## config.mk

```make
export PLATFORM = ihp-sg13g2
export DESIGN_NAME = time_set_ctrl
export DESIGN_NICKNAME = d
export VERILOG_FILES = /design/src/rtl/time_set_ctrl.sv
export SDC_FILE = /design/constraint.sdc
export NUM_CORES = 1
export LEC_CHECK = 0
export BUFFER_PORTS_ARGS = -buffer_cell sg13g2_buf_4
export CAP_MARGIN = 15
export CORE_MARGIN = 20
export CORE_UTILIZATION = 50
export DETAILED_ROUTE_END_ITERATION = 7
export PLACE_DENSITY = 0.7
export SKIP_LAST_GASP = 1
export SLEW_MARGIN = 20
export SYNTH_ARGS = -nofsm -noshare
export SYNTH_HDL_FRONTEND = slang
export SYNTH_SLANG_ARGS = --single-unit
export TNS_END_PERCENT = 100
```

## constraint.sdc

```tcl
create_clock -name clk_i -period 1.5 [get_ports clk_i]
set_input_delay 0.225 -clock clk_i [delete_from_list [all_inputs] [get_ports clk_i]]
set_output_delay 0.225 -clock clk_i [all_outputs]
set_load 0.03 [all_outputs]
```

## src/rtl/time_set_ctrl.sv

```systemverilog
// time_set_ctrl: button-driven time-set sequencer (snapshot, edit h/m/s, commit).
// Ports: clk_i/reset_i, tick_i, mode12_i, btn_*_i, cur_*_i -> set_*_o, set_time_o, editing_o, field_o, blink_o.
module time_set_ctrl #(
  parameter int TIMEOUT_MS  = 10000,
  parameter int REPEAT_DLY  = 500,
  parameter int REPEAT_RATE = 100,
  parameter int BLINK_MS    = 250
) (
  input  logic       clk_i,
  input  logic       reset_i,
  input  logic       tick_i,
  input  logic       mode12_i,
  input  logic       btn_edit_i,
  input  logic       btn_next_i,
  input  logic       btn_up_i,
  input  logic       btn_down_i,
  input  logic [5:0] cur_hrs_i,
  input  logic [5:0] cur_min_i,
  input  logic [5:0] cur_sec_i,
  output logic [5:0] set_hrs_o,
  output logic [5:0] set_min_o,
  output logic [5:0] set_sec_o,
  output logic       set_time_o,
  output logic       editing_o,
  output logic [1:0] field_o,
  output logic       blink_o
);
  localparam int TW = $clog2(TIMEOUT_MS + 2);
  localparam int RW = $clog2(REPEAT_DLY + REPEAT_RATE + 1);
  localparam int BW = $clog2(BLINK_MS + 1);
  localparam logic [TW-1:0] TO_MAX = TW'(TIMEOUT_MS);
  localparam logic [RW-1:0] R_DLY  = RW'(REPEAT_DLY);
  localparam logic [RW-1:0] R_END  = RW'(REPEAT_DLY + REPEAT_RATE);
  localparam logic [BW-1:0] B_MAX  = BW'(BLINK_MS);

  typedef enum logic [2:0] {
    S_IDLE, S_LOAD, S_HRS, S_MIN, S_SEC, S_COMMIT
  } state_e;

  state_e        state_q, state_d;
  logic [3:0]    btn, btn_q, rise;
  logic [5:0]    hrs_q, hrs_d, min_q, min_d;
  logic [5:0]    sec_q, sec_d, ld_hrs;
  logic [5:0]    h_lo, h_hi;
  logic          mode_q, mode_d;
  logic [TW-1:0] to_q, to_d;
  logic [RW-1:0] rpt_q, rpt_d, rpt_inc;
  logic          arm_q, arm_d;
  logic [BW-1:0] bcnt_q, bcnt_d, bcnt_inc;
  logic          blink_q, blink_d;
  logic          in_fld, editing, tmo;
  logic          e_edit, e_next, both, held;
  logic          ud_rise, live, step;

  function automatic logic [5:0] bump(
    input logic [5:0] v,
    input logic [5:0] lo,
    input logic [5:0] hi,
    input logic       up
  );
    if (up) return (v >= hi) ? lo : v + 6'd1;
    return (v <= lo) ? hi : v - 6'd1;
  endfunction

  assign btn     = {btn_edit_i, btn_next_i,
                    btn_up_i, btn_down_i};
  assign rise    = btn & ~btn_q;
  assign in_fld  = (state_q == S_HRS) ||
                   (state_q == S_MIN) ||
                   (state_q == S_SEC);
  assign editing = in_fld || (state_q == S_LOAD);
  assign tmo     = in_fld && (to_q == TO_MAX);
  assign e_edit  = rise[3];
  assign e_next  = rise[2] & ~rise[3];
  assign both    = btn_up_i & btn_down_i;
  assign held    = btn_up_i | btn_down_i;
  assign ud_rise = rise[1] | rise[0];
  // A step may only come from the field states, with no
  // higher-priority action and exactly one of up/down high.
  assign live    = in_fld & ~tmo & ~e_edit & ~e_next
                 & ~both & held;
  assign rpt_inc = rpt_q + 1'b1;
  assign step    = live & (ud_rise | (arm_q & tick_i &
                   ((rpt_inc == R_DLY) || (rpt_inc == R_END))));
  assign bcnt_inc = bcnt_q + 1'b1;
  assign h_lo    = mode_q ? 6'd1 : 6'd0;
  assign h_hi    = mode_q ? 6'd12 : 6'd23;

  always_comb begin
    ld_hrs = cur_hrs_i;
    if (mode12_i) begin
      if (cur_hrs_i == 6'd0) ld_hrs = 6'd12;
      else if (cur_hrs_i > 6'd12) ld_hrs = cur_hrs_i - 6'd12;
    end else if (cur_hrs_i > 6'd23) begin
      ld_hrs = 6'd0;
    end
  end

  always_ff @(posedge clk_i or negedge reset_i) begin
    if (!reset_i) state_q <= S_IDLE;
    else          state_q <= state_d;
  end

  always_comb begin
    state_d = state_q;
    unique case (state_q)
      S_IDLE: if (e_edit) state_d = S_LOAD;
      S_LOAD: state_d = S_HRS;
      S_HRS, S_MIN, S_SEC: begin
        if (tmo) state_d = S_IDLE;
        else if (e_edit) state_d = S_COMMIT;
        else if (e_next) begin
          if (state_q == S_HRS) state_d = S_MIN;
          else if (state_q == S_MIN) state_d = S_SEC;
          else state_d = S_HRS;
        end
      end
      S_COMMIT: state_d = S_IDLE;
      default:  state_d = S_IDLE;
    endcase
  end

  always_comb begin
    editing_o  = 1'b0;
    field_o    = 2'd0;
    set_time_o = 1'b0;
    unique case (state_q)
      S_LOAD: begin
        editing_o = 1'b1;
        field_o   = 2'd1;
      end
      S_HRS: begin
        editing_o = 1'b1;
        field_o   = 2'd1;
      end
      S_MIN: begin
        editing_o = 1'b1;
        field_o   = 2'd2;
      end
      S_SEC: begin
        editing_o = 1'b1;
        field_o   = 2'd3;
      end
      S_COMMIT: set_time_o = 1'b1;
      default: ;
    endcase
    blink_o = blink_q & editing;
  end

  always_comb begin
    hrs_d  = hrs_q;
    min_d  = min_q;
    sec_d  = sec_q;
    mode_d = mode_q;
    if (state_q == S_LOAD) begin
      hrs_d  = ld_hrs;
      min_d  = (cur_min_i > 6'd59) ? 6'd0 : cur_min_i;
      sec_d  = (cur_sec_i > 6'd59) ? 6'd0 : cur_sec_i;
      mode_d = mode12_i;
    end else if (step) begin
      unique case (1'b1)
        state_q == S_HRS:
          hrs_d = bump(hrs_q, h_lo, h_hi, btn_up_i);
        state_q == S_MIN:
          min_d = bump(min_q, 6'd0, 6'd59, btn_up_i);
        state_q == S_SEC:
          sec_d = bump(sec_q, 6'd0, 6'd59, btn_up_i);
        default: ;
      endcase
    end

    to_d = to_q;
    if (!in_fld || tmo || (|rise)) to_d = '0;
    else if (tick_i) to_d = to_q + 1'b1;

    // After the first repeat the counter folds back to
    // REPEAT_DLY so each later step lands on R_END.
    rpt_d = rpt_q;
    arm_d = arm_q;
    if (!live) begin
      rpt_d = '0;
      arm_d = 1'b0;
    end else if (ud_rise) begin
      rpt_d = '0;
      arm_d = 1'b1;
    end else if (arm_q && tick_i) begin
      rpt_d = (rpt_inc == R_END) ? R_DLY : rpt_inc;
    end

    blink_d = blink_q;
    bcnt_d  = bcnt_q;
    if (state_q == S_IDLE && e_edit) begin
      blink_d = 1'b1;
      bcnt_d  = '0;
    end else if (!editing) begin
      blink_d = 1'b0;
      bcnt_d  = '0;
    end else if (tick_i) begin
      if (bcnt_inc == B_MAX) begin
        bcnt_d  = '0;
        blink_d = ~blink_q;
      end else begin
        bcnt_d = bcnt_inc;
      end
    end
  end

  always_ff @(posedge clk_i or negedge reset_i) begin
    if (!reset_i) begin
      btn_q   <= 4'hF;
      hrs_q   <= '0;
      min_q   <= '0;
      sec_q   <= '0;
      mode_q  <= 1'b0;
      to_q    <= '0;
      rpt_q   <= '0;
      arm_q   <= 1'b0;
      bcnt_q  <= '0;
      blink_q <= 1'b0;
    end else begin
      btn_q   <= btn;
      hrs_q   <= hrs_d;
      min_q   <= min_d;
      sec_q   <= sec_d;
      mode_q  <= mode_d;
      to_q    <= to_d;
      rpt_q   <= rpt_d;
      arm_q   <= arm_d;
      bcnt_q  <= bcnt_d;
      blink_q <= blink_d;
    end
  end

  assign set_hrs_o = hrs_q;
  assign set_min_o = min_q;
  assign set_sec_o = sec_q;

endmodule

```

==> flow_metrics.tcl, run 1 <==
set metrics [dict create \
    failed_checks "fanout limit" \
    areaGrowthSynthToFinish_pct 15.9 \
    layoutNonFillerInstCount 636 \
    antenna_found_initial 0 \
    route.detailed.drc 0 \
    drv_cap 0 \
    synth_area_per_cell_um2 14.2 \
    coreArea_um2 15000 \
    layout_min_cycle_time_ns 1.40 \
    syn_area_um2 7720 \
    min_path_type "input port to flop" \
    cts_root_buf "buf_4" \
    crit_path_end "set_min_o[1]$_DFFE_PN0P_" \
    grt_pass1_vias 4100 \
    critPathArrivalTime_ns 1.60 \
    clk_latency_ns 0.33 \
    synth_common_cells "dfrbpq_1 (60), nor2_1 (50), nand2_1 (42)" \
    ios 49 \
    route.metal4.wl_um 607 \
    worst-endpoint-required_ns 1.71 \
    leakage_nw 425 \
    drt-metal2-wl_um 7380 \
    grtUsageTotal 0.0782 \
    netlist.area_leader.share 0.381 \
    path_cells "and4_1 > nand4_1 > nand3_1 > nand3_1 > buf_2 > a21oi_2 > mux2_1" \
    dr_wl_metal3_um 6890 \
    drv_slew 0 \
    numCtsBuffers 17 \
    rsz0062_at_grt "no" \
    synthFlopType "dfrbpq_1" \
    slew-limit-headroom 0.855 \
    ys_types 35 \
    cp-end-kind "flop" \
    grt_max_degree 17 \
    hold_viol 0 \
    path_class "flop to flop" \
    max_freq_mhz 716 \
    io_buffers 48 \
    cts_tree "done" \
    die_y_um 164 \
    start_util 0.515 \
    drive_above_1_share 0.126 \
    cpMaxStageDelayCell "dfrbpq_1" \
    nNetsFinal 660 \
    grt_pass1_wl_um 24300 \
    worst_path_most_repeated_cell "nand3_1" \
    rr_worst_depth 7 \
    synth_top_area_cell "dfrbpq_1" \
    synth_cells 545 \
    r2r_end "set_min_o[1]$_DFFE_PN0P_" \
    ys_ff_latch 60 \
    finClkSkew_ns 0.00331 \
    synth_nets 571 \
    wirelength_um 14900 \
    wire_per_inst_um 23.4 \
    vias_per_cell 6.40 \
    clock_path_buffers 2 \
    antenna_left 0 \
    path_max_fanout 7 \
    finalCritPeriodShare 0.931 \
    drv_fanout 1 \
    gp_routability_congestion 0.522 \
    cts_num_sinks 60 \
    clkSlewWorstSetupHoldPaths_ns 0.03 \
    first_pass_iters 5 \
    setup.worst_path.start "rpt_q[4]$_DFFE_PN0P_" \
    taps 0 \
    ys_seq_area_frac 0.381 \
    overflow 0 \
    reg2reg_from "rpt_q[4]$_DFFE_PN0P_" \
    setup_viol 0 \
    vdd_ir_drop_max_mv 16.8 \
    yosysMostFrequentCell "dfrbpq_1" \
    die_x_um 164 \
    regToRegSetupSlack_ns 0.10 \
    diodes 0 \
    fin_tns_setup_ns 0 \
    num_rows 32 \
    dp_hpwl_um 11700 \
    vias 4069 \
    critPathMaxStageDelay_ns 0.22 \
    outcome "complete, but fails checks" \
    yosys-top-cells-area "dfrbpq_1 (38%), nand3_1 (4.8%), nor2_1 (4.7%)" \
    startpoint_type "flop" \
    die-area_um2 27000 \
    tightest_slew_ns 0.363 \
    h-tree-depth 4 \
    dp.cells 612 \
    final_cell_area_um2 8950 \
    place_area_um2 8470 \
    yosys_warnings 1 \
    power_density_nw_per_um2 754 \
    drt_iter0_drc 271 \
]
-- how the worst min path moves through the flow --
stage	from	to	slack [ns]	cells past startpoint
after detailed placement	bcnt_q[6]$_DFFE_PN0P_	bcnt_q[6]$_DFFE_PN0P_	0.32	2
after floorplan	btn_down_i	btn_q[0]$_DFF_PN1_	0.28	1
after global routing	btn_down_i	btn_q[0]$_DFF_PN1_	0.002	2
after global placement	bcnt_q[6]$_DFFE_PN0P_	bcnt_q[6]$_DFFE_PN0P_	0.32	2
final	btn_down_i	btn_q[0]$_DFF_PN1_	0.03	2
after CTS	btn_edit_i	btn_q[3]$_DFF_PN1_	0.01	2
-- routing by layer --
layer	GRT usage	vias to the layer above	part of all wire
Metal1	-	2136	-
Metal2	0.187	1821	0.50
Metal3	0.130	112	0.46
Metal4	0.00308	0	0.041
Metal5	0	-	0
-- timing repair --
action                                 in CTS  in global routing
gates resized for setup                     0                  3
setup buffers                               0                  2
setup endpoints to repair                   1                 18
pin swaps                                   1                  3
hold buffers                                0                  2
endpoints found under the hold margin       0                  2
-- through the flow --
| step | hold WS (ns) | total power [W] | util | setup slack, ns |
|---|---|---|---|---|
| global route | 0.00241 | 0.00714 | 0.597 | 0.00227 |
| floorplan | 0.276 | 0.00466 | - | 0.136 |
| detailed placement | 0.322 | 0.00548 | 0.566 | 0.0530 |
| finish | 0.0276 | 0.00675 | 0.597 | 0.104 |
| global placement | 0.317 | 0.00543 | 0.566 | 0.0857 |
| CTS | 0.0116 | 0.00676 | 0.593 | 0.0277 |
-- cell type report --
type	instances	area [um^2]
Sequential cell	60	2940
Timing Repair Buffer	122	1280
Fill cell	817	6030
Clock buffer	17	392
Inverter	23	127
Clock inverter	4	21.8
Multi-Input combinational cell	410	4190
-- report_power, final --
part           switching, W  internal (W)
Sequential         0.000285       0.00261
Combinational       0.00146       0.00113
Clock              0.000459      0.000809
-- cell usage in the layout, fill, tap and decap left out, types with 2 or more instances in the layout --
master	count
buf_1	64
dfrbpq_1	59
buf_4	51
nor2_1	50
nand2_1	42
nand3_1	41
o21ai_1	40
a21oi_1	27
inv_1	26
nor3_1	24
xor2_1	20
buf_8	16
xnor2_1	15
a21o_1	15
nor2b_1	14
nand2b_1	13
a221oi_1	13
a22oi_1	12
and2_1	11
nand4_1	11
and4_1	10
nand3b_1	9
mux2_1	9
nor4_1	8
and3_1	8
buf_2	6
or2_1	5
or4_1	4
or3_1	4
dlygate4sd3_1	2
-- worst max-delay path: cells and delay by family, from the launching register on --
family	cells	cell delay, ns
compound gates	1	0.12
buf+inv	1	0.15
flops	1	0.22
simple gates	4	0.59
mux	1	0.19
-- logic make-up after synthesis --
group,after synthesis,synth area share
AND/OR/NAND/NOR,258,0.307
AO/OA/AOI/OAI,108,0.147
buffers and inverters,75,0.0780
flip-flops,60,0.381
XOR/XNOR,35,0.0658
multiplexers,9,0.0212
-- registers in the layout, indices dropped and copies added (netlist names), 3 cells and up --
signal,cells
to_q,14
rpt_q,10
bcnt_q,8
set_hrs_o,6
set_min_o,6
set_sec_o,6
btn_q,4
state_q,3
No activity file was read; power rests on OpenSTA's default activity.
==> run 2, diff against run 1 <==
Settings changed: CELL_PAD_IN_SITES_DETAIL_PLACEMENT set to 0, CELL_PAD_IN_SITES_GLOBAL_PLACEMENT set to 2, CORE_UTILIZATION 50 to 38, PLACE_DENSITY 0.7 to 0.85, TNS_END_PERCENT 100 to 1.
==> run 2 against run 1 <==
Compared with the run above: the flow still finishes with violations (fanout limit); utilization down 12 points; global-route usage shrank 1.0 points; final area rose by 3.5%; final cell count down 0.94%; clock power is 75% higher; sequential power about the same; critical path depth stayed put; power rose by 15%; routed wire length grew 8.7%; register-to-register slack worse by 0.06 ns; critical endpoint is now set_hrs_o[0]$_DFFE_PN0P_; largest cell class unchanged.
==> flow_metrics.tcl, run 2 (synthesis results as in run 1) <==
set metrics [dict create \
    grt_pass1_vias 4121 \
    die_y_um 183 \
    power_density_nw_per_um2 836 \
    critPathArrivalTime_ns 1.63 \
    largest_registers "to_q (14), rpt_q (10), bcnt_q (8)" \
    cts_tree "done" \
    metal3_usage 0.103 \
    max_freq_mhz 685 \
    taps 0 \
    path_cells "and4_1 > nand4_1 > nand3_1 > buf_1 > nand3_1 > nand2_1 > mux2_1" \
    startpoint_type "flop" \
    critPathMaxStageDelay_ns 0.23 \
    drv_slew 0 \
    grt_max_degree 17 \
    grtUsageTotal 0.0682 \
    p_sw_w 0.00241 \
    place_area_um2 8460 \
    n_fill_cell 1159 \
    final_util 0.479 \
    io_buffers 48 \
    cpMaxStageDelayCell "dfrbpq_1" \
    tightest_slew_ns 0.428 \
    num_rows 36 \
    final_cell_mix "dfrbpq_1 (60), buf_1 (56), nor2_1 (50), buf_4 (50), nand2_1 (42)" \
    die_x_um 183 \
    layout_min_cycle_time_ns 1.46 \
    dp_hpwl_um 12500 \
    netSwitchingFraction 0.311 \
    drt_iter0_drc 214 \
    finClkSkew_ns 0.00851 \
    nNetsFinal 654 \
    combPwrFrac 0.337 \
    antenna_found_initial 0 \
    coreArea_um2 19300 \
    grt_use_metal4 0.000672 \
    numCtsBuffers 17 \
    wirelength_um 16200 \
    cts_root_buf "buf_8" \
    overflow 0 \
    antenna_left 0 \
    setup_viol 0 \
    finalCritPeriodShare 0.974 \
    crit_buf_inv 1 \
    dp.cells 608 \
    cts_hold_buf 0 \
    fin_tns_setup_ns 0 \
    internal-power_w 0.00534 \
    grt.busiest_layer "Metal2" \
    failed_checks "fanout limit" \
    final_common_cell "dfrbpq_1" \
    cp-end-kind "flop" \
    drv_fanout 1 \
    path_class "flop to flop" \
    path_delay_family "simple AND/OR/NAND/NOR gates" \
    cts_num_sinks 60 \
    die-area_um2 33300 \
    drv_cap 0 \
    p_seq_frac 0.376 \
    outcome "complete, but fails checks" \
    gp_routability_congestion 0.516 \
    path_max_fanout 6 \
    vias_per_cell 6.52 \
    grt_use_metal2 0.177 \
    hold_viol 0 \
    dp_slack_ns 0.00733 \
    clk_latency_ns 0.29 \
    final_cell_area_um2 9260 \
    worst_path_most_repeated_cell "nand3_1" \
    worst-endpoint-required_ns 1.67 \
    leakage_nw 684 \
    first_pass_iters 4 \
    wire_per_inst_um 25.7 \
    clkSlewWorstSetupHoldPaths_ns 0.03 \
    clock_path_buffers 2 \
    layoutNonFillerInstCount 630 \
    vias 4106 \
    min_path_type "input port to flop" \
    vdd_ir_drop_max_mv 13.0 \
    rsz0062_at_grt "yes" \
    diodes 0 \
    setup_ws_ns 0.0393 \
    start_util 0.399 \
    h-tree-depth 4 \
    drive_above_1_share 0.132 \
    ios 49 \
    regMostFlops "to_q" \
    route.detailed.drc 0 \
    slew-limit-headroom 0.829 \
    areaGrowthSynthToFinish_pct 20.0 \
    largest_register_ff_count 14 \
    pwr-share-clk 0.287 \
    grt_pass1_wl_um 26400 \
]
==> run 2: changes by cell type in the layout (fill, tap and decap cells not counted) <==
cell           before  now
buf_16              0   16
buf_8              16    2
buf_1              64   56
buf_2               6    9
dlygate4sd3_1       2    0
buf_4              51   50
dfrbpq_1           59   60
dfrbpq_2            1    0
==> run 2: metal layers <==
| metal | share of wire | up-vias | wire length (um) |
|---|---|---|---|
| Metal1 | - | 2116 | - |
| Metal2 | 0.55 | 1917 | 8910 |
| Metal3 | 0.43 | 73 | 6920 |
| Metal4 | 0.021 | 0 | 336 |
| Metal5 | 0 | - | 0 |
==> run 2: repair_timing <==
action / in CTS / in global routing
setup buffers: 0 / 1
resized for setup: 0 / 2
endpoints found under the setup margin: 0 / 24
endpoints found under the hold margin: 0 / 0
==> run 2: worst paths after layout <==
| check | to | start | slack, ns | depth (start not counted) |
|---|---|---|---|---|
| hold / removal | btn_q[2]$_DFF_PN1_ | btn_next_i | 0.06 | 2 |
| min in group asynchronous | set_sec_o[0]$_DFFE_PN0P_ | reset_i | 0.14 | 1 |
| max in group asynchronous | rpt_q[8]$_DFFE_PN0P_ | reset_i | 0.89 | 3 |
| setup / recovery | set_hrs_o[0]$_DFFE_PN0P_ | rpt_q[0]$_DFFE_PN0P_ | 0.04 | 7 |
| setup reg to reg | set_hrs_o[0]$_DFFE_PN0P_ | rpt_q[0]$_DFFE_PN0P_ | 0.04 | 7 |
| hold reg to reg | rpt_q[3]$_DFFE_PN0P_ | rpt_q[3]$_DFFE_PN0P_ | 0.33 | 1 |
==> run 2: through the flow <==
step                      hold slack, ns  total power, W
after floorplan                    0.276         0.00466
after global placement             0.318         0.00549
after global routing              0.0475         0.00817
after CTS                         0.0490         0.00777
after detailed placement           0.321         0.00552
final                             0.0604         0.00775
==> run 2: cell type report <==
type / instances / area, um^2 / area share
clock inverter: 4 / 21.8 / 0.00235
timing repair buffer: 116 / 1240 / 0.134
inverter: 23 / 127 / 0.0137
clock buffer: 17 / 749 / 0.0809
sequential: 60 / 2940 / 0.317
multi-input combinational: 410 / 4190 / 0.452
==> run 2: power groups by stage <==
stage,registers [W],logic (W),clock network [W]
after floorplan,0.00294,0.00172,0
after global placement,0.00292,0.00257,0
after detailed placement,0.00292,0.00260,0
after CTS,0.00291,0.00261,0.00225
after global routing,0.00296,0.00289,0.00232
final,0.00291,0.00261,0.00222
==> run 3, diff against run 2 <==
Settings changed: CAP_MARGIN 15 to unset, CORE_UTILIZATION 38 to 30, PLACE_DENSITY 0.85 to 0.7.
==> run 3 against run 2 <==
Compared with the run above: the run still ends with fanout limit unresolved; maximum frequency shrank 0.41%; flip-flop and latch count unchanged; combinational power is essentially flat; final area increased by 0.49%; clock-buffer cell count stayed put; via count down 1.0%; register-to-register slack hardly changed; critical endpoint is now set_sec_o[2]$_DFFE_PN0P_; largest cell class unchanged; largest power group unchanged.
==> flow_metrics.tcl, run 3 (synthesis results as in run 1) <==
set metrics [dict create \
    ios 49 \
    multi_input_area_um2 4180 \
    io_buffers 48 \
    diodes 0 \
    worst-endpoint-required_ns 1.67 \
    rr_worst_depth 8 \
    hold_viol 0 \
    dp.cells 615 \
    clock_path_buffers 2 \
    h-tree-depth 4 \
    critPathMaxStageDelay_ns 0.21 \
    route.detailed.drc 0 \
    dr_wl_metal3_um 7530 \
    path_cells "or4_1 > nor4_1 > a221oi_1 > buf_1 > nand3_1 > buf_2 > a21o_1 > nand3_1" \
    numCtsBuffers 17 \
    place_area_um2 8510 \
    reg2reg_from "to_q[2]$_DFFE_PN0P_" \
    path_max_fanout 8 \
    drt_iter0_drc 289 \
    coreArea_um2 24800 \
    finClkSkew_ns 0.00571 \
    drive_above_1_share 0.122 \
    start_util 0.312 \
    route.metal4.wl_um 296 \
    outcome "complete, but fails checks" \
    max_freq_mhz 682 \
    fin_tns_setup_ns 0 \
    n_fill_cell 1604 \
    regMostFlops "to_q" \
    failed_checks "fanout limit" \
    final_cell_area_um2 9310 \
    overflow 0 \
    power_density_nw_per_um2 835 \
    drv_fanout 1 \
    nNetsFinal 662 \
    min_path_type "input port to flop" \
    hold_slack_ns 0.0547 \
    die-area_um2 40200 \
    cp-end-kind "flop" \
    drt-metal2-wl_um 9350 \
    grtUsageTotal 0.0593 \
    whs_endpoint "btn_q[2]$_DFF_PN1_" \
    cts_num_sinks 60 \
    finalCritPeriodShare 0.978 \
    grt_pass1_vias 4244 \
    antenna_found_initial 0 \
    drv_cap 0 \
    clk_latency_ns 0.30 \
    final_cell_mix "buf_1 (68), dfrbpq_1 (60), buf_4 (51)" \
    setup_viol 0 \
    cts_root_buf "buf_8" \
    layoutNonFillerInstCount 638 \
    areaGrowthSynthToFinish_pct 20.6 \
    largest_registers "to_q (14), rpt_q (10), bcnt_q (8)" \
    vias 4064 \
    dp_hpwl_um 13300 \
    startpoint_type "flop" \
    final_common_cell "buf_1" \
    vias_per_cell 6.37 \
    layout_min_cycle_time_ns 1.47 \
    wire_per_inst_um 26.9 \
    hold_depth 2 \
    tightest_slew_ns 0.537 \
    r2r_end "set_sec_o[2]$_DFFE_PN0P_" \
    gp_routability_congestion 0.497 \
    cts_tree "done" \
    wirelength_um 17200 \
    critPathArrivalTime_ns 1.64 \
    taps 0 \
    clkSlewWorstSetupHoldPaths_ns 0.03 \
    largest_register_ff_count 14 \
    num_rows 41 \
    antenna_left 0 \
    grt_pass1_wl_um 27200 \
    slew-limit-headroom 0.786 \
    hp-start "btn_next_i" \
    die_y_um 200 \
    path_class "flop to flop" \
    die_x_um 200 \
    rsz0062_at_grt "yes" \
    drv_slew 0 \
    leakage_nw 1010 \
    first_pass_iters 4 \
    worst_path_most_repeated_cell "nand3_1" \
    final_util 0.376 \
    final-seq-area_um2 2940 \
    grt_max_degree 17 \
    vdd_ir_drop_max_mv 19.7 \
    cpMaxStageDelayCell "or4_1" \
    regToRegSetupSlack_ns 0.03 \
]
[run 3: cell count changes in the layout (fill, tap and decap cells not counted), sizes merged]
cell  before  now
buf      133  141
[run 3: worst max-delay path: cells and delay by family (launching register included)]
family          cells  cell delay (ns)
flops               1             0.19
compound gates      2             0.29
buf+inv             2             0.28
simple gates        4             0.57
[run 3: report_power, final]
group          internal (W)  switching, W
clock               0.00160      0.000632
sequential          0.00261      0.000299
combinational       0.00114       0.00149
total               0.00535       0.00242
[run 3: metrics by stage]
step	setup slack, ns	total power [W]
after floorplan	0.136	0.00466
after global placement	0.0168	0.00554
after detailed placement	-0.0231	0.00557
after CTS	0.0166	0.00784
after global routing	-0.0785	0.00821
final	0.0333	0.00777
[run 3: repair_timing]
action                                  in CTS  in global routing
endpoints found under the hold margin        0                  0
resized for setup                            1                  0
endpoints found under the setup margin       1                 20
pin swaps                                    0                  1
setup buffers                                0                  2
hold buffers                                 0                  0
[run 3: routing by layer]
metal   part of all wire  global-route usage
Metal5                 0                   0
Metal2              0.54               0.147
Metal4             0.017             0.00212
Metal3              0.44              0.0942
[run 3: worst max path at each step]
stage / to / cells after the start / slack [ns] / from
floorplan: to_q[13]$_DFFE_PN0P_ / 9 / 0.14 / tick_i
finish: set_sec_o[2]$_DFFE_PN0P_ / 8 / 0.03 / to_q[2]$_DFFE_PN0P_
global route: set_sec_o[3]$_DFFE_PN0P_ / 8 / -0.08 / to_q[6]$_DFFE_PN0P_
CTS: set_sec_o[2]$_DFFE_PN0P_ / 8 / 0.02 / to_q[2]$_DFFE_PN0P_
detailed placement: rpt_q[2]$_DFFE_PN0P_ / 8 / -0.02 / btn_down_i
global placement: set_hrs_o[0]$_DFFE_PN0P_ / 8 / 0.02 / btn_down_i
[run 3: final cells by class]
class | count | area share
Multi-Input combinational cell | 410 | 0.449
Sequential cell | 60 | 0.316
Timing Repair Buffer | 124 | 0.139
Clock buffer | 17 | 0.0805
Inverter | 23 | 0.0136
Clock inverter | 4 | 0.00234
